`src/rtl/mem_req_arbiter_rr_if.sv`:
```
// ---------------------------------------------------------------------------
// mem_req_arbiter_rr_if
//
// Purpose: bundles the single shared L1-to-memory port. The request half
// (valid/ready handshake plus the granted address, store line, tag and
// opcode) flows from the arbiter to memory. The response half (in-order
// strobe plus load line) flows back.
//
// Signals:
//   mem_req_valid       arbiter -> memory   request valid (registered in arbiter)
//   mem_req_ready       memory  -> arbiter  request accepted when valid && ready
//   mem_req_addr        arbiter -> memory   granted address
//   mem_req_store_data  arbiter -> memory   granted store line
//   mem_req_tag         arbiter -> memory   granted tag (opaque)
//   mem_req_opcode      arbiter -> memory   granted opcode (opaque)
//   mem_rsp_valid       memory  -> arbiter  in-order response strobe
//   mem_rsp_load_data   memory  -> arbiter  response line
//
// Modports:
//   master : the arbiter side
//   slave  : the memory side
// ---------------------------------------------------------------------------
interface mem_req_arbiter_rr_if #(
    parameter int ADDR_W = 32,
    parameter int DATA_W = 128,
    parameter int TAG_W  = 4
);
    logic              mem_req_valid;
    logic              mem_req_ready;
    logic [ADDR_W-1:0] mem_req_addr;
    logic [DATA_W-1:0] mem_req_store_data;
    logic [TAG_W-1:0]  mem_req_tag;
    logic [3:0]        mem_req_opcode;
    logic              mem_rsp_valid;
    logic [DATA_W-1:0] mem_rsp_load_data;

    modport master (
        output mem_req_valid,
        output mem_req_addr,
        output mem_req_store_data,
        output mem_req_tag,
        output mem_req_opcode,
        input  mem_req_ready,
        input  mem_rsp_valid,
        input  mem_rsp_load_data
    );

    modport slave (
        input  mem_req_valid,
        input  mem_req_addr,
        input  mem_req_store_data,
        input  mem_req_tag,
        input  mem_req_opcode,
        output mem_req_ready,
        output mem_rsp_valid,
        output mem_rsp_load_data
    );
endinterface

```
`src/rtl/mem_req_arbiter_rr.sv`:
```
// ---------------------------------------------------------------------------
// mem_req_arbiter_rr
//
// Purpose: round-robin arbiter that shares the single memory port between
// N_REQ clients (L1D, L1I, later a page walker and prefetcher). Each client
// may hold at most one transaction. Up to MAX_OUT granted-but-unanswered
// transactions may be in flight. Memory answers strictly in order, so a
// FIFO of granted client ids steers each response back to its owner.
//
// Ports:
//   clk, reset          clock and synchronous active-high reset
//   req_valid[N_REQ]    one-cycle request pulse per client
//   req_addr            client i at [i*ADDR_W +: ADDR_W], stable until its response
//   req_store_data      client i at [i*DATA_W +: DATA_W], same stability
//   req_tag             client i at [i*TAG_W  +: TAG_W],  same stability
//   req_opcode          client i at [i*4 +: 4],          same stability
//   mem                 shared memory port (master modport)
//   rsp_valid[N_REQ]    one-hot response strobe for the owning client
//   rsp_load_data       response line broadcast to every client
//   outstanding         granted-but-unanswered transaction count
//   proto_err           sticky flag for client or memory protocol violations
// ---------------------------------------------------------------------------
module mem_req_arbiter_rr #(
    parameter int N_REQ   = 3,
    parameter int ADDR_W  = 32,
    parameter int DATA_W  = 128,
    parameter int TAG_W   = 4,
    parameter int MAX_OUT = 2,
    localparam int ID_W   = $clog2(N_REQ),
    localparam int CNT_W  = $clog2(MAX_OUT + 1),
    localparam int FP_W   = (MAX_OUT > 1) ? $clog2(MAX_OUT) : 1
) (
    input  logic                      clk,
    input  logic                      reset,
    input  logic [N_REQ-1:0]          req_valid,
    input  logic [N_REQ*ADDR_W-1:0]   req_addr,
    input  logic [N_REQ*DATA_W-1:0]   req_store_data,
    input  logic [N_REQ*TAG_W-1:0]    req_tag,
    input  logic [N_REQ*4-1:0]        req_opcode,
    mem_req_arbiter_rr_if.master      mem,
    output logic [N_REQ-1:0]          rsp_valid,
    output logic [DATA_W-1:0]         rsp_load_data,
    output logic [CNT_W-1:0]          outstanding,
    output logic                      proto_err
);

    // Per-client bookkeeping: pending = requested but not yet granted,
    // busy = granted and waiting for its response (its id sits in the FIFO).
    logic [N_REQ-1:0]  pending_q, pending_d;
    logic [N_REQ-1:0]  busy_q, busy_d;
    logic [ID_W-1:0]   rr_ptr_q, rr_ptr_d;

    // Grant-order FIFO of client ids.
    logic [ID_W-1:0]   fifo_q [MAX_OUT];
    logic [ID_W-1:0]   fifo_d [MAX_OUT];
    logic [FP_W-1:0]   wr_ptr_q, wr_ptr_d;
    logic [FP_W-1:0]   rd_ptr_q, rd_ptr_d;
    logic [CNT_W-1:0]  count_q, count_d;

    // Registered downstream request.
    logic              mem_req_valid_q, mem_req_valid_d;
    logic [ADDR_W-1:0] mem_req_addr_q, mem_req_addr_d;
    logic [DATA_W-1:0] mem_req_store_data_q, mem_req_store_data_d;
    logic [TAG_W-1:0]  mem_req_tag_q, mem_req_tag_d;
    logic [3:0]        mem_req_opcode_q, mem_req_opcode_d;

    logic              proto_err_q, proto_err_d;

    // Combinational helpers.
    logic [N_REQ-1:0]  n_pending;
    logic              req_err;
    logic              rsp_err;
    logic              pop;
    logic              slot_free;
    logic              credit_ok;
    logic              win_found;
    logic [ID_W-1:0]   win_id;
    logic              grant;
    logic [ID_W-1:0]   head_id;

    function automatic logic [FP_W-1:0] fp_next(input logic [FP_W-1:0] p);
        fp_next = (int'(p) == MAX_OUT - 1) ? '0 : FP_W'(int'(p) + 1);
    endfunction

    assign head_id = fifo_q[rd_ptr_q];

    // Arbitration and next-state logic. A pulse from a client that is still
    // pending or busy is dropped and flagged. A response popping client i in
    // the same cycle as a fresh pulse from i is therefore also a violation,
    // because busy_q is still set. The credit check allows a pop in this cycle
    // to free a slot for a grant in the same cycle.
    always_comb begin
        n_pending            = pending_q | (req_valid & ~busy_q);
        req_err              = |(req_valid & (pending_q | busy_q));
        pop                  = mem.mem_rsp_valid && (count_q != '0);
        rsp_err              = mem.mem_rsp_valid && (count_q == '0);
        slot_free            = !mem_req_valid_q || mem.mem_req_ready;
        credit_ok            = (int'(count_q) - int'(pop)) < MAX_OUT;

        win_found            = 1'b0;
        win_id               = '0;
        for (int k = 0; k < N_REQ; k++) begin
            if (!win_found && n_pending[(int'(rr_ptr_q) + k) % N_REQ]) begin
                win_found = 1'b1;
                win_id    = ID_W'((int'(rr_ptr_q) + k) % N_REQ);
            end
        end
        grant                = slot_free && credit_ok && win_found;

        pending_d            = n_pending;
        busy_d               = busy_q;
        rr_ptr_d             = rr_ptr_q;
        fifo_d               = fifo_q;
        wr_ptr_d             = wr_ptr_q;
        rd_ptr_d             = rd_ptr_q;
        count_d              = CNT_W'(int'(count_q) + int'(grant) - int'(pop));
        mem_req_valid_d      = mem_req_valid_q;
        mem_req_addr_d       = mem_req_addr_q;
        mem_req_store_data_d = mem_req_store_data_q;
        mem_req_tag_d        = mem_req_tag_q;
        mem_req_opcode_d     = mem_req_opcode_q;
        proto_err_d          = proto_err_q | req_err | rsp_err;

        if (pop) begin
            busy_d[head_id] = 1'b0;
            rd_ptr_d        = fp_next(rd_ptr_q);
        end

        // A granted client cannot also be the one being popped (it was not
        // busy), so the order of these updates does not matter.
        if (grant) begin
            pending_d[win_id]    = 1'b0;
            busy_d[win_id]       = 1'b1;
            rr_ptr_d             = (int'(win_id) == N_REQ - 1) ? '0 : win_id + 1'b1;
            fifo_d[wr_ptr_q]     = win_id;
            wr_ptr_d             = fp_next(wr_ptr_q);
            mem_req_valid_d      = 1'b1;
            mem_req_addr_d       = req_addr[int'(win_id)*ADDR_W +: ADDR_W];
            mem_req_store_data_d = req_store_data[int'(win_id)*DATA_W +: DATA_W];
            mem_req_tag_d        = req_tag[int'(win_id)*TAG_W +: TAG_W];
            mem_req_opcode_d     = req_opcode[int'(win_id)*4 +: 4];
        end else if (slot_free) begin
            mem_req_valid_d      = 1'b0;
        end
    end

    // State registers.
    always_ff @(posedge clk) begin
        if (reset) begin
            pending_q            <= '0;
            busy_q               <= '0;
            rr_ptr_q             <= '0;
            for (int i = 0; i < MAX_OUT; i++) fifo_q[i] <= '0;
            wr_ptr_q             <= '0;
            rd_ptr_q             <= '0;
            count_q              <= '0;
            mem_req_valid_q      <= 1'b0;
            mem_req_addr_q       <= '0;
            mem_req_store_data_q <= '0;
            mem_req_tag_q        <= '0;
            mem_req_opcode_q     <= '0;
            proto_err_q          <= 1'b0;
        end else begin
            pending_q            <= pending_d;
            busy_q               <= busy_d;
            rr_ptr_q             <= rr_ptr_d;
            fifo_q               <= fifo_d;
            wr_ptr_q             <= wr_ptr_d;
            rd_ptr_q             <= rd_ptr_d;
            count_q              <= count_d;
            mem_req_valid_q      <= mem_req_valid_d;
            mem_req_addr_q       <= mem_req_addr_d;
            mem_req_store_data_q <= mem_req_store_data_d;
            mem_req_tag_q        <= mem_req_tag_d;
            mem_req_opcode_q     <= mem_req_opcode_d;
            proto_err_q          <= proto_err_d;
        end
    end

    assign mem.mem_req_valid      = mem_req_valid_q;
    assign mem.mem_req_addr       = mem_req_addr_q;
    assign mem.mem_req_store_data = mem_req_store_data_q;
    assign mem.mem_req_tag        = mem_req_tag_q;
    assign mem.mem_req_opcode     = mem_req_opcode_q;

    // Response steering: the FIFO head owns the current response. A strobe
    // with an empty FIFO is dropped here and flagged through rsp_err.
    assign rsp_valid     = pop ? (N_REQ'(1) << head_id) : '0;
    assign rsp_load_data = mem.mem_rsp_load_data;
    assign outstanding   = count_q;
    assign proto_err     = proto_err_q;

endmodule

```
`src/flat_wrapper.sv`:
```
// flat-port wrapper written by rule: the top's interface ports become plain ports
module mem_req_arbiter_rr_flat 
#(
    parameter int N_REQ   = 3,
    parameter int ADDR_W  = 32,
    parameter int DATA_W  = 128,
    parameter int TAG_W   = 4,
    parameter int MAX_OUT = 2,
    localparam int ID_W   = $clog2(N_REQ),
    localparam int CNT_W  = $clog2(MAX_OUT + 1),
    localparam int FP_W   = (MAX_OUT > 1) ? $clog2(MAX_OUT) : 1
)
  (clk, reset, req_valid, req_addr, req_store_data, req_tag, req_opcode, rsp_valid, rsp_load_data, outstanding, proto_err, mem_mem_req_valid, mem_mem_req_addr, mem_mem_req_store_data, mem_mem_req_tag, mem_mem_req_opcode, mem_mem_req_ready, mem_mem_rsp_valid, mem_mem_rsp_load_data);
  mem_req_arbiter_rr_if #(.ADDR_W(ADDR_W), .DATA_W(DATA_W), .TAG_W(TAG_W)) mem_i ();
  input  logic clk;
  input  logic reset;
  input  logic [N_REQ-1:0] req_valid;
  input  logic [N_REQ*ADDR_W-1:0] req_addr;
  input  logic [N_REQ*DATA_W-1:0] req_store_data;
  input  logic [N_REQ*TAG_W-1:0] req_tag;
  input  logic [N_REQ*4-1:0] req_opcode;
  output logic [N_REQ-1:0] rsp_valid;
  output logic [DATA_W-1:0] rsp_load_data;
  output logic [CNT_W-1:0] outstanding;
  output logic proto_err;
  output wire logic [$bits(mem_i.mem_req_valid)-1:0] mem_mem_req_valid;
  output wire logic [$bits(mem_i.mem_req_addr)-1:0] mem_mem_req_addr;
  output wire logic [$bits(mem_i.mem_req_store_data)-1:0] mem_mem_req_store_data;
  output wire logic [$bits(mem_i.mem_req_tag)-1:0] mem_mem_req_tag;
  output wire logic [$bits(mem_i.mem_req_opcode)-1:0] mem_mem_req_opcode;
  input wire logic [$bits(mem_i.mem_req_ready)-1:0] mem_mem_req_ready;
  input wire logic [$bits(mem_i.mem_rsp_valid)-1:0] mem_mem_rsp_valid;
  input wire logic [$bits(mem_i.mem_rsp_load_data)-1:0] mem_mem_rsp_load_data;
  assign mem_mem_req_valid = mem_i.mem_req_valid;
  assign mem_mem_req_addr = mem_i.mem_req_addr;
  assign mem_mem_req_store_data = mem_i.mem_req_store_data;
  assign mem_mem_req_tag = mem_i.mem_req_tag;
  assign mem_mem_req_opcode = mem_i.mem_req_opcode;
  assign mem_i.mem_req_ready = mem_mem_req_ready;
  assign mem_i.mem_rsp_valid = mem_mem_rsp_valid;
  assign mem_i.mem_rsp_load_data = mem_mem_rsp_load_data;
  mem_req_arbiter_rr #(.N_REQ(N_REQ), .ADDR_W(ADDR_W), .DATA_W(DATA_W), .TAG_W(TAG_W), .MAX_OUT(MAX_OUT)) u_core (.clk(clk), .reset(reset), .req_valid(req_valid), .req_addr(req_addr), .req_store_data(req_store_data), .req_tag(req_tag), .req_opcode(req_opcode), .mem(mem_i), .rsp_valid(rsp_valid), .rsp_load_data(rsp_load_data), .outstanding(outstanding), .proto_err(proto_err));
endmodule
```
`config.mk`:
```
export PLATFORM = ihp-sg13g2
export DESIGN_NAME = mem_req_arbiter_rr_flat
export DESIGN_NICKNAME = d
export VERILOG_FILES = /design/src/rtl/mem_req_arbiter_rr_if.sv /design/src/rtl/mem_req_arbiter_rr.sv /design/src/flat_wrapper.sv
export SDC_FILE = /design/constraint.sdc
export NUM_CORES = 1
export LEC_CHECK = 0
export BUFFER_PORTS_ARGS = -buffer_cell sg13g2_buf_2
export CORE_MARGIN = 35
export CORE_UTILIZATION = 50
export CTS_CLUSTER_DIAMETER = 30
export DETAILED_ROUTE_END_ITERATION = 12
export PLACE_DENSITY = 0.82
export SYNTH_ARGS = -nofsm -noshare
export SYNTH_HDL_FRONTEND = slang
export SYNTH_SLANG_ARGS = --single-unit
```
`constraint.sdc`:
```
create_clock -name clk -period 1.3 [get_ports clk]
set_clock_uncertainty 0.05 [all_clocks]
set_input_delay 0.065 -clock clk [delete_from_list [all_inputs] [get_ports clk]]
set_output_delay 0.065 -clock clk [all_outputs]
set_load 0.02 [all_outputs]
```
## Yosys cells after proc, flatten, opt, wreduce, memory -nomap -nowiden

Cells that the tools add are included.

- Memories: 0
- Memory bits (read-only): 0
- Memory bits (writable): 0
- Input bits: 639
- Flip-flop bits (word level): 186
- Bits in latches: 0

- Shifts and indexed selects: 5
- Reduce and logical (&&, ||, !) cells: 17
- Multiply operators: 0
- Equal/unequal tests: 1
- $add $sub $neg: 8
- $lt $le $gt $ge: 11
- Divide/modulo/power cells: 3
- Mux-type cells: 34
- Bitwise operators: 14

Operators with widths:

| operator | count |
|---|---|
| variable part select 384 x 10 -> 128 bit | 1 |
| < comparator 32 x 4 -> 1 bit (second input constant) | 3 |
| variable part select 96 x 8 -> 32 bit | 1 |
| modulo 32 x 3 -> 32 bit (second input constant) | 2 |
| < comparator 32 x 3 -> 1 bit (second input constant) | 1 |
| modulo 3 x 3 -> 32 bit (second input constant) | 1 |
| variable part select 12 x 5 -> 4 bit | 2 |
| two-way mux 2 bit | 8 |
| two-way mux 1 bit | 15 |
| AND 3 bit | 4 |
| two-way mux 3 bit | 4 |
| logical AND 1 bit | 9 |
| inverter 3 bit | 3 |
| OR 3 bit | 3 |
| binary-select mux 1 bit (select 2 bit) | 3 |
| < comparator 2 x 3 -> 1 bit (second input constant) | 2 |
| bitwise mux 4 bit | 1 |
| demux 1 bit (select 2 bit) | 2 |
| greater-or-equal comparator 2 x 1 -> 1 bit (second input constant) | 2 |
| greater-or-equal comparator 2 bit (second input constant) | 2 |
| inverter 1 -> 2 bit | 2 |
| nonzero test 2 bit | 2 |
| adder 2 x 1 -> 3 bit (second input constant) | 1 |
| adder 2 x 2 -> 3 bit (second input constant) | 1 |
| 14 further kinds | 18 |

## Depth between registers and ports, before layout

Gate-level depths: netlist of the first run.

- Depth in word-level cells: 20
- Depth in mapped cells: 10
- Gate-level depth less buffers: 5

## Worst setup path before layout of the first run

Ideal clock, no wire load.

- Kind: register to register
- Start: register u_core.rr_ptr_q[0]
- End: register u_core.mem_req_store_data_q[77] (netlist: u_core.mem.mem_req_store_data[77])
- Buffers on the path: 5
- Required time: 1.123 ns
- Path slack: 0.098 ns
- Arrival: 1.025 ns
- Cell stages (with the launch flop): 11
- Clock period less this slack: 1.202 ns
- Setup time: 0.127 ns
- Cells stage by stage: dfrbpq_1 -> buf_4 -> nand2b_1 -> buf_8 -> o21ai_1 -> buf_8 -> buf_8 -> buf_8 -> a221oi_1 -> mux2_1 -> o21ai_1

- Word-level cells in the longest chain between the ends: 12
- Elaborated cells between the ends (all ways): 26
- Classes of those cells: 2 x add/sub; 3 x div; 1 x shift; 15 x mux; 5 x reduce/logical

Ends and longest elaborated chain:

| what | RTL line | RTL |
|---|---|---|
| from (decl) | mem_req_arbiter_rr.sv:51 | `logic [ID_W-1:0] rr_ptr_q, rr_ptr_d;` |
| from (signal assigned) | mem_req_arbiter_rr.sv:166 | `rr_ptr_q <= rr_ptr_d;` |
| parallel branches: the longest is 12 deep, another holds modulo 32 x 3 -> 32 bit | n/a |  |
| to (signal assigned) | mem_req_arbiter_rr.sv:173 | `mem_req_store_data_q <= mem_req_store_data_d;` |
| to (decl) | mem_req_arbiter_rr.sv:63 | `logic [DATA_W-1:0] mem_req_store_data_q, mem_req_store_data_d;` |

Parallel ways; which one is timed is not known. The select of a mux whose other input is x is not followed.
A chain may end at the register's enable or synchronous reset.

## Final worst setup path of the first run

- Start: register u_core.busy_q[1]
- End: register u_core.mem_req_store_data_q[68] (netlist: u_core.mem.mem_req_store_data[68])

- Word-level cells in the longest chain between the ends: 14
- Elaborated cells between the ends (all ways): 24
- Classes of those cells: 1 x shift; 15 x mux; 3 x bitwise; 5 x reduce/logical

Ends and longest elaborated chain:

| what | RTL line | RTL |
|---|---|---|
| from (decl) | mem_req_arbiter_rr.sv:50 | `logic [N_REQ-1:0] busy_q, busy_d;` |
| from (signal assigned) | mem_req_arbiter_rr.sv:165 | `busy_q <= busy_d;` |
| inverter 3 bit * | mem_req_arbiter_rr.sv:93 | `n_pending = pending_q \| (req_valid & ~busy_q);` |
| AND 3 bit * | mem_req_arbiter_rr.sv:93 |  |
| OR 3 bit * | mem_req_arbiter_rr.sv:93 |  |
| binary-select mux 1 bit (select 2 bit) | mem_req_arbiter_rr.sv:103 | `if (!win_found && n_pending[(int'(rr_ptr_q) + k) % N_REQ]) begin` |
| two-way mux 1 bit (not written as such) (2 in series) | mem_req_arbiter_rr.sv:103 |  |
| two-way mux 1 bit | mem_req_arbiter_rr.sv:103 |  |
| zero test 1 bit | mem_req_arbiter_rr.sv:103 |  |
| logical AND 1 bit | mem_req_arbiter_rr.sv:103 |  |
| two-way mux 1 bit | mem_req_arbiter_rr.sv:103 |  |
| zero test 1 bit | mem_req_arbiter_rr.sv:103 |  |
| logical AND 1 bit | mem_req_arbiter_rr.sv:103 |  |
| two-way mux 2 bit / two-way mux 1 bit (equally long branches) | mem_req_arbiter_rr.sv:103 |  |
| variable part select 384 x 10 -> 128 bit / logical AND 1 bit (equally long branches) | mem_req_arbiter_rr.sv:139, mem_req_arbiter_rr.sv:108 |  |

Every way passes the cells marked *; elsewhere a longest branch is shown, timed or not. The select of a mux whose other input is x is not followed.

==> results of run 1 <==
-- cell usage in the layout, fill, tap and decap left out, types with 11 or more instances in the layout --
cell type / n
nand3b_1: 170
a21oi_1: 152
buf_1: 145
inv_1: 349
dfrbpq_1: 180
tiehi: 186
buf_8: 156
o21ai_1: 183
buf_4: 33
dlygate4sd3_1: 263
a21oi_2: 26
buf_16: 74
mux2_1: 167
a221oi_1: 168
nor2_1: 11
buf_2: 771
and3_1: 168
and2_1: 169
-- Yosys cell counts --
cell type / count
inv_1: 343
buf_1: 200
dfrbpq_1: 186
o21ai_1: 183
a21oi_1: 177
and2_1: 170
nand3b_1: 170
a221oi_1: 168
and3_1: 168
mux2_1: 168
buf_2: 51
buf_4: 47
buf_8: 30
buf_16: 22
nor2_1: 15
nand2b_1: 8
or2_1: 6
nor2b_1: 5
nor2b_2: 4
nor3_1: 4
a21o_1: 3
a22oi_1: 3
xnor2_1: 3
nand2_1: 2
nand4_1: 2
nor4_2: 2
a21o_2: 1
a21oi_2: 1
inv_4: 1
nand2_2: 1
nand2b_2: 1
nor2_2: 1
nor4_1: 1
or3_1: 1
tiehi: 1
xor2_1: 1
-- through the flow --
stage	area [um2]	util [%]	worst slack, ns	hold WS, ns	setup TNS [ns]
final	47700	79.9	-0.197	0.0277	-8.29
after global routing	47700	79.9	-0.278	0.0175	-18.65
after CTS	45700	76.6	-0.0677	0.000300	-1.74
after detailed placement	38600	64.7	-0.342	0.0801	-16.23
after global placement	38600	64.6	-0.0790	0.0801	-3.98
after floorplan	31900	-	0.0978	0.165	0
-- state kept, by name (all words and copies together), names as in the netlist --
name and cells:
u_core.mem.mem_req_opcode 4, u_core.wr_ptr_q 1, u_core.rr_ptr_q 2, u_core.fifo_q 4, u_core.mem.mem_req_tag 4, u_core.mem.mem_req_store_data 128
u_core.mem.mem_req_addr 32, u_core.pending_q 3, u_core.rd_ptr_q 1, u_core.mem.mem_req_valid 1, u_core.proto_err 1, u_core.outstanding 2
u_core.busy_q 3
-- layer usage --
layer / global-route usage (%) / up-vias / wire length (um)
Metal1: - / 9783 / -
Metal5: 0 / - / 928
Metal2: 42.8 / 11312 / 66600
Metal4: 8.15 / 216 / 32100
Metal3: 22.8 / 3156 / 54000
-- cell type report --
cell class,count,area (um2),area share [%]
Timing Repair Buffer,1393,18400,38.5
Tie cell,186,1350,2.83
Sequential cell,186,9120,19.1
Multi-Input combinational cell,1269,15400,32.4
Clock buffer,49,1500,3.16
Inverter,344,1880,3.94
Clock inverter,6,32.7,0.0685
-- how the worst min path moves through the flow --
stage / start / endpoint / slack [ns] / cells after the start
floorplan: mem_mem_req_ready / u_core.mem.mem_req_valid$_SDFFE_PP0P_ / 0.16 / 2
global placement: mem_mem_rsp_load_data[113] / rsp_load_data[113] / 0.08 / 0
detailed placement: mem_mem_rsp_load_data[113] / rsp_load_data[113] / 0.08 / 0
CTS: req_store_data[229] / u_core.mem.mem_req_store_data[101]$_SDFFE_PP0P_ / 0.0003 / 6
global route: req_store_data[3] / u_core.mem.mem_req_store_data[3]$_SDFFE_PP0P_ / 0.02 / 5
finish: req_store_data[105] / u_core.mem.mem_req_store_data[105]$_SDFFE_PP0P_ / 0.03 / 5
-- where the power goes --
| group | total [mW] | internal [mW] | switching [mW] |
|---|---|---|---|
| Sequential | 11.1 | 10.2 | 0.895 |
| Clock | 5.74 | 3.68 | 2.07 |
| Combinational | 19.9 | 10.4 | 9.49 |
-- worst max-delay path: cells and delay by family (launching register included) --
| kind | cells | cell delay [ns] |
|---|---|---|
| compound gates | 3 | 0.46 |
| buf+inv | 3 | 0.38 |
| flops | 1 | 0.19 |
| mux | 1 | 0.18 |
| simple gates | 1 | 0.11 |
-- cells by family (layout without fill, tap and decap cells) --
kind of cell              count (synthesis)  in the layout  share of synthesized area, %
xor gates and xnor gates                  4              4                         0.190
AOI/OAI and AO/OA                       536            536                          19.0
muxes                                   168            168                          9.98
and+or+nand+nor                         561            561                          20.8
buffers and inverters                   694           1792                          20.2
other                                     1            186                        0.0238
DFF                                     186            186                          29.8
-- repair_timing --
action / in CTS / in global routing
hold endpoints to repair: 173 / 0
setup endpoints to repair: 169 / 175
setup buffers: 16 / 32
hold buffers: 263 / 0
gates resized for setup: 143 / 197
gates cloned: 0 / 0
pin swaps: 122 / 146
==> run_results.csv, run 1 <==
group,metric,value,unit
run_status,status,"finished, violations left",
run_status,violations,"max-fanout violations, negative setup slack",
timing,max_slew_margin,89.2,%
global_routing,grt_pass1_wl,198,mm
die,die_area,101000,um2
final_layout,layout-drive-gt1-share,31.7,%
clocking,clock_latency,0.39,ns
timing,drv_fanout,1,
clocking,cts_buffer_depth,3,
clocking,path_clk_slew,0.03,ns
power_and_ir_drop,power,36.7,mW
setup_path,critical-path-max-stage-delay,0.27,ns
setup_path,rr_startpoint,"u_core.busy_q[1]$_SDFF_PP0_",
final_layout,final_cells,3433,
final_layout,insertedDiodeCount,0,
clocking,cts_root_buf,"buf_8",
routing,drt_iter0_drc,3318,
setup_path,crit_fanout,8,
global_routing,antenna_found_initial,0,
clocking,clock-sinks,186,
setup_path,r2r_cells,8,
power_and_ir_drop,vdd_ir_drop_max,12.2,mV
die,initial_utilization,51.2,%
final_layout,area_growth,56.0,%
timing,timing.final.ws_setup,-0.197,ns
die,rows,64,
placed_design,place_congestion,0.658,
final_layout,fin_nets,4068,
routing,routed_via_density,7.13,
setup_path,cp-end-kind,"register",
clocking,cts_buffers,49,
die,die_h,317,um
routing,drtPass1Iterations,5,
setup_path,crit_path_start_kind,"register",
synthesis,syn_avg_cell_area,14.2,um2
die,core,59700,um2
setup_path,critPathKind,"register to register",
setup_path,startpoint,"u_core.busy_q[1]$_SDFF_PP0_",
global_routing,grt_pass1_vias,22199,
routing,ant_nets,0,
global_routing,overflow,0,
timing,period_minus_slack,1.50,ns
synthesis,synth.largest_area_cell,"dfrbpq_1",
clocking,cts_tree,"done",
routing,totalWireLength,154,mm
synthesis,synthDistinctLibCells,36,
global_routing,track_usage,17.7,%
setup_path,cp_slowest_cell,"a221oi_1",
setup_path,crit_chain,"nand2b_2, buf_8, buf_1, buf_2, a21oi_1, a221oi_1, mux2_1, o21ai_1",
synthesis,synth_warnings,1,
setup_path,cp.required,1.51,ns
die,die_width,317,um
setup_path,arrival,1.71,ns
power_and_ir_drop,p_leak,1360,nW
power_and_ir_drop,power.density,771,nW/um2
routing,vias,24467,
clocking,htree_num_levels,5,
timing,min_period_over_period,115,%
timing,fmaxAchievable,668,MHz
timing,finalSetupViolCount,133,
synthesis,ys_ff_latch,186,
timing,worst_slew_pin_slew,0.270,ns
die,io_pins,942,
synthesis,syn_inst,2150,
final_layout,fillers,1905,
setup_path,reg2reg_to,"u_core.mem.mem_req_store_data[68]$_SDFFE_PP0P_",
placed_design,placed_cells,3074,
synthesis,netlist.area_leader.share,29.8,%
run,maxCapViolCount,0,
synthesis,ys_seq_area_share,29.8,%
routing,post_drt_wl_per_cell,44.7,um
synthesis,syn-cell-area,30600,um2
setup_path,endpoint,"u_core.mem.mem_req_store_data[68]$_SDFFE_PP0P_",
timing,drv_slew,0,
global_routing,grt_max_degree,17,
timing,rsz0062_at_grt,"yes",
setup_path,ff2ff_setup_slack,-0.20,ns
placed_design,port_buffers,685,
timing,hold_viol,0,
die,tapCellCount,0,
synthesis,synthTopCellsByArea,"dfrbpq_1 30%, mux2_1 10%, a221oi_1 8.0%",
min_path,hp-class,"input port to register",
placed_design,dpl.hpwl,101,mm
routing,drc,0,
No activity file was read; power rests on OpenSTA's default activity.
==> run 2: changes to the inputs <==
--- a/config.mk
+++ b/config.mk
@@ -6,11 +6,11 @@
 export NUM_CORES = 1
 export LEC_CHECK = 0
 export BUFFER_PORTS_ARGS = -buffer_cell sg13g2_buf_2
-export CORE_MARGIN = 35
-export CORE_UTILIZATION = 50
+export CORE_AREA = 17 17 305 308
 export CTS_CLUSTER_DIAMETER = 30
 export DETAILED_ROUTE_END_ITERATION = 12
-export PLACE_DENSITY = 0.82
+export DIE_AREA = 0 0 322 325
+export PLACE_DENSITY = 0.63
 export SYNTH_ARGS = -nofsm -noshare
 export SYNTH_HDL_FRONTEND = slang
 export SYNTH_SLANG_ARGS = --single-unit
==> run 2 against run 1 <==
Effect of this change:
- the flow still finishes with violations (max-fanout violations, negative setup slack)
- combinational power down 2%
- flip-flop and latch count unchanged
- worst hold slack gained 0.031 ns
- maximum frequency is 3.1% higher
- clock power grew 35%
- clock-buffer cell count is the same
- power increased by 4.7%
- die area up 4.0%
- sequential share of layout area down 0.30 points
- setup slack improved by 0.045 ns
- critical endpoint is now u_core.mem.mem_req_store_data[93]$_SDFFE_PP0P_
- largest cell class unchanged
==> run_results.csv, run 2 (same netlist as run 1, synthesis figures left out) <==
group,metric,value,unit
power_and_ir_drop,p_int,27.0,mW
run_status,status,"finished, violations left",
timing,fmaxAchievable,689,MHz
setup_path,cp.required,1.44,ns
routing,drc,0,
global_routing,grt_max_degree,17,
routing,ant_nets,0,
clocking,clock-sinks,186,
timing,timing.final.ws_setup,-0.152,ns
setup_path,crit_path_start_kind,"register",
run_status,violations,"max-fanout violations, negative setup slack",
die,die_h,325,um
timing,setup_tns,-2.58,ns
placed_design,dpl_cell_area,39800,um2
clocking,cts_buffers,49,
clocking,cts_root_buf,"buf_16",
final_layout,layout_common_cells,"758 x buf_2, 348 x inv_1, 187 x buf_1",
power_and_ir_drop,combPwrFrac,50.8,%
power_and_ir_drop,p_leak,2640,nW
timing,timing.hold.ws,0.0586,ns
routing,drtPass1Iterations,8,
setup_path,cp-end-kind,"register",
final_layout,layout-drive-gt1-share,32.3,%
final_layout,insertedDiodeCount,0,
clocking,htree_num_levels,5,
die,tapCellCount,0,
die,rows,76,
power_and_ir_drop,power,38.5,mW
timing,period_minus_slack,1.45,ns
timing,max_slew_margin,90.6,%
placed_design,placed_cells,3119,
placed_design,dpl.hpwl,89.2,mm
timing,min_period_over_period,112,%
routing,vias,20426,
clocking,clock_latency,0.32,ns
timing,hold_viol,0,
global_routing,grt_pass1_wl,157,mm
routing,totalWireLength,112,mm
power_and_ir_drop,vdd_ir_drop_max,14.7,mV
clocking,cts_buffer_depth,3,
clocking,cts_tree,"done",
min_path,hp-class,"input port to register",
timing,drv_slew,0,
power_and_ir_drop,switching_share,29.8,%
die,die_area,105000,um2
placed_design,port_buffers,685,
final_layout,post-route-util,58.7,%
global_routing,antenna_found_initial,0,
placed_design,place_ws,-0.289,ns
timing,drv_fanout,1,
power_and_ir_drop,power.switching,11.4,mW
die,core,82600,um2
final_layout,final_common_cell,"buf_2",
final_layout,largest_register_ffs,128,
global_routing,overflow,0,
power_and_ir_drop,seq_power_share,29.0,%
clocking,path_clk_slew,0.02,ns
final_layout,fin_nets,4060,
die,initial_utilization,37.0,%
final_layout,design_area,48500,um2
routing,routed_via_density,5.96,
routing,drt_iter0_drc,1464,
global_routing,grt_pass1_vias,19932,
timing,finalSetupViolCount,79,
die,die_width,322,um
die,io_pins,942,
global_routing,track_usage,13.2,%
setup_path,crit_fanout,7,
final_layout,final_cells,3425,
setup_path,critPathKind,"register to register",
final_layout,area_growth,58.7,%
run,maxCapViolCount,0,
placed_design,place_congestion,0.570,
power_and_ir_drop,power.density,793,nW/um2
routing,post_drt_wl_per_cell,32.7,um
timing,rsz0062_at_grt,"yes",
timing,worst_slew_pin_slew,0.235,ns
setup_path,arrival,1.59,ns
power_and_ir_drop,clkPwrFrac,20.2,%
[run 2: changes by cell type in the layout (fill, tap and decap cells not counted), moves of 4 or more]
cell / previous run / this run
buf_2: 771 / 758
dfrbpq_2: 6 / 10
dfrbpq_1: 180 / 176
buf_4: 33 / 41
buf_16: 74 / 123
a21oi_1: 152 / 167
buf_8: 156 / 141
dlygate4sd3_1: 263 / 184
a21oi_2: 26 / 11
buf_1: 145 / 187
[run 2: worst max-delay path, stage by stage, from the launching register on]
cell	delay [ns]
dfrbpq_2	0.20
nor2b_2	0.04
nor4_2	0.21
a21o_2	0.23
buf_16	0.11
buf_16	0.08
buf_16	0.07
buf_16	0.07
buf_1	0.08
nand3b_1	0.13
o21ai_1	0.07
[run 2: power groups by stage]
| stage | clock [mW] | combinational, mW | sequential [mW] |
|---|---|---|---|
| floorplan | 0 | 9.06 | 11.7 |
| global placement | 0 | 15.4 | 11.2 |
| detailed placement | 0 | 15.7 | 11.2 |
| CTS | 7.83 | 17.1 | 11.2 |
| global route | 8.14 | 20.8 | 11.3 |
| finish | 7.76 | 19.5 | 11.2 |
[run 2: per-layer routing]
metal,vias up,global-route usage (%),wire length (um)
Metal3,1150,18.6,43900
Metal2,9487,33.2,56900
Metal1,9781,-,-
Metal4,8,2.59,11100
Metal5,-,0,57
[run 2: final cells by class]
| class | instances | area [um2] |
|---|---|---|
| Tie cell | 186 | 1350 |
| Clock buffer | 49 | 2220 |
| Fill cell | 4286 | 34100 |
| Multi-Input combinational cell | 1269 | 15300 |
| Clock inverter | 6 | 32.7 |
| Sequential cell | 186 | 9130 |
| Inverter | 344 | 1880 |
| Timing Repair Buffer | 1385 | 18500 |
[run 2: path summary, 6_finish.rpt]
path | from | end | slack, ns | cells after the start
max | u_core.busy_q[1]$_SDFF_PP0_ | u_core.mem.mem_req_store_data[93]$_SDFFE_PP0P_ | -0.15 | 10
min | req_addr[75] | u_core.mem.mem_req_addr[11]$_SDFFE_PP0P_ | 0.06 | 4
max reg2reg | u_core.busy_q[1]$_SDFF_PP0_ | u_core.mem.mem_req_store_data[93]$_SDFFE_PP0P_ | -0.15 | 10
min reg2reg | u_core.mem.mem_req_store_data[49]$_SDFFE_PP0P_ | u_core.mem.mem_req_store_data[49]$_SDFFE_PP0P_ | 0.24 | 2
[run 2: what timing repair did]
| action | 4_1_cts | 5_1_grt |
|---|---|---|
| hold endpoints to repair | 167 | 15 |
| setup buffers | 27 | 48 |
| gates cloned | 0 | 0 |
| pin swaps | 66 | 140 |
| resized for setup | 105 | 186 |
| hold buffers | 168 | 16 |
| endpoints found under the setup margin | 168 | 169 |
==> run 3: changes to the inputs <==
--- a/config.mk
+++ b/config.mk
@@ -10,7 +10,7 @@
 export CTS_CLUSTER_DIAMETER = 30
 export DETAILED_ROUTE_END_ITERATION = 12
 export DIE_AREA = 0 0 322 325
-export PLACE_DENSITY = 0.63
+export PLACE_DENSITY = 0.64
 export SYNTH_ARGS = -nofsm -noshare
 export SYNTH_HDL_FRONTEND = slang
 export SYNTH_SLANG_ARGS = --single-unit
==> run 3 against run 2 <==
Effect of this change:
- the flow still finishes with violations (max-fanout violations, negative setup slack)
- setup slack improved by 0.012 ns
- maximum frequency increased by 0.81%
- flip-flop and latch count unchanged
- critical path depth increased by 2
- sequential power about the same
- sequential share of layout area increased by 0.32 points
- first-iteration DRC count decreased by 4.0%
==> run_results.csv, run 3 (same netlist as run 1, synthesis figures left out) <==
group,metric,value,unit
power_and_ir_drop,p_leak,2670,nW
power_and_ir_drop,vdd_ir_drop_max,16.8,mV
clocking,htree_num_levels,5,
die,core,82600,um2
final_layout,final_cells,3382,
setup_path,cp_slowest_cell,"dfrbpq_2",
timing,hold_viol,0,
setup_path,crit_fanout,8,
timing,min_period_over_period,111,%
run_status,violations,"max-fanout violations, negative setup slack",
timing,setup_tns,-12.71,ns
global_routing,antenna_found_initial,0,
global_routing,grt_pass1_vias,19726,
final_layout,area_growth,55.9,%
timing,timing.final.ws_setup,-0.140,ns
final_layout,design_area,47600,um2
global_routing,grtUsagemetal2,34.1,%
global_routing,grtUsagemetal3,18.1,%
setup_path,crit_path_start_kind,"register",
final_layout,insertedDiodeCount,0,
power_and_ir_drop,power,37.8,mW
routing,drc,0,
final_layout,layout_common_cells,"757 x buf_2, 349 x inv_1, 186 x tiehi",
clocking,clock_latency,0.31,ns
final_layout,layout-drive-gt1-share,32.0,%
timing,worst_slew_pin_slew,0.262,ns
routing,routed_via_density,5.98,
routing,vias,20237,
routing,routed-wl-metal3,42.2,mm
die,die_area,105000,um2
final_layout,largest_register_ffs,128,
die,rows,76,
clocking,cts_tree,"done",
run,maxCapViolCount,0,
power_and_ir_drop,combPwrFrac,49.9,%
routing,post_drt_wl_per_cell,33.2,um
routing,drt_iter0_drc,1406,
global_routing,overflow,0,
setup_path,critPathKind,"register to register",
timing,drv_fanout,1,
global_routing,grt_max_degree,17,
routing,wl_metal2,59.4,mm
power_and_ir_drop,switching_share,30.0,%
setup_path,crit_chain,"buf_1, nor2b_2, buf_1, o21ai_1, nand3b_1, buf_4, buf_16, buf_16, buf_16, buf_8, mux2_1, o21ai_1",
placed_design,placed_cells,3109,
routing,drtPass1Iterations,5,
setup_path,cp-end-kind,"register",
timing,period_minus_slack,1.44,ns
setup_path,critical-path-max-stage-delay,0.18,ns
die,die_h,325,um
global_routing,track_usage,13.3,%
clocking,cts_buffers,49,
die,io_pins,942,
timing,rsz0062_at_grt,"yes",
final_layout,fin_nets,4017,
final_layout,final_common_cell,"buf_2",
clocking,cts_root_buf,"buf_16",
setup_path,cp.required,1.44,ns
placed_design,dpl_cell_area,39300,um2
timing,drv_slew,0,
die,initial_utilization,37.0,%
power_and_ir_drop,clkPwrFrac,20.5,%
placed_design,port_buffers,685,
timing,max_slew_margin,89.6,%
power_and_ir_drop,seq_power_share,29.6,%
power_and_ir_drop,power.switching,11.3,mW
global_routing,metal4_usage,2.60,%
die,die_width,322,um
setup_path,crit_path_frequent_cell,"buf_16",
routing,wl_metal4,10.4,mm
power_and_ir_drop,power.density,793,nW/um2
global_routing,grt_pass1_wl,157,mm
power_and_ir_drop,p_int,26.4,mW
setup_path,arrival,1.58,ns
clocking,cts_buffer_depth,3,
global_routing,grt.busiest_layer,"Metal2",
run_status,status,"finished, violations left",
clocking,path_clk_slew,0.02,ns
placed_design,dpl.hpwl,90.9,mm
die,tapCellCount,0,
timing,fmaxAchievable,694,MHz
routing,totalWireLength,112,mm
placed_design,place_congestion,0.606,
routing,ant_nets,0,
min_path,hp-class,"input port to register",
timing,finalSetupViolCount,164,
clocking,clock-sinks,186,
[run 3: cell count changes in the layout (fill, tap and decap cells not counted), sizes merged]
| cell | previous run | this run |
|---|---|---|
| buf | 1250 | 1222 |
| dlygate4sd3 | 184 | 169 |
[run 3: worst max-delay path, delay by kind of cell, from the launching register on]
kind | cells | cell delay, ns
compound gates | 2 | 0.21
flops | 1 | 0.18
buf+inv | 7 | 0.60
mux | 1 | 0.13
simple gates | 2 | 0.16
[run 3: per-stage QoR]
step	util, %	setup slack (ns)	hold slack [ns]
after floorplan	-	0.0978	0.165
after global placement	47.6	-0.0908	0.0801
after detailed placement	47.6	-0.440	0.0801
after CTS	55.1	-0.0631	0.00701
after global routing	57.6	-0.186	0.00370
final	57.6	-0.140	0.0432
[run 3: layer usage]
metal	up-vias	part of all wire, %
Metal1	9713	-
Metal2	9399	53
Metal3	1117	38
Metal4	8	9.3
Metal5	-	0.13
[run 3: final timing paths]
kind | start | to | slack [ns] | cells past startpoint
setup / recovery | u_core.busy_q[1]$_SDFF_PP0_ | u_core.mem.mem_req_store_data[98]$_SDFFE_PP0P_ | -0.14 | 12
hold / removal | req_store_data[330] | u_core.mem.mem_req_store_data[74]$_SDFFE_PP0P_ | 0.04 | 4
setup reg to reg | u_core.busy_q[1]$_SDFF_PP0_ | u_core.mem.mem_req_store_data[98]$_SDFFE_PP0P_ | -0.14 | 12
hold reg to reg | u_core.mem.mem_req_store_data[40]$_SDFFE_PP0P_ | u_core.mem.mem_req_store_data[40]$_SDFFE_PP0P_ | 0.24 | 2
[run 3: power groups by stage]
stage	Sequential [mW]	Combinational, mW	Clock, mW
global placement	11.2	15.0	0
finish	11.2	18.8	7.75
detailed placement	11.2	15.2	0
CTS	11.2	16.7	7.80
floorplan	11.7	9.06	0
global route	11.3	20.0	8.09
[run 3: cell type report]
| type | count | area, um2 |
|---|---|---|
| clock buffer | 49 | 2220 |
| clock inverter | 6 | 32.7 |
| fill | 4375 | 35000 |
| inverter | 344 | 1890 |
| multi-input combinational | 1269 | 15300 |
| sequential | 186 | 9120 |
| tie | 186 | 1350 |
| timing repair buffer | 1342 | 17700 |
[run 3: what timing repair did]
| item | CTS | global route |
|---|---|---|
| gates resized for setup | 122 | 169 |
| hold buffers | 168 | 1 |
| setup endpoints to repair | 175 | 181 |
| pin swaps | 72 | 103 |
| hold endpoints to repair | 167 | 1 |
| setup buffers | 11 | 46 |
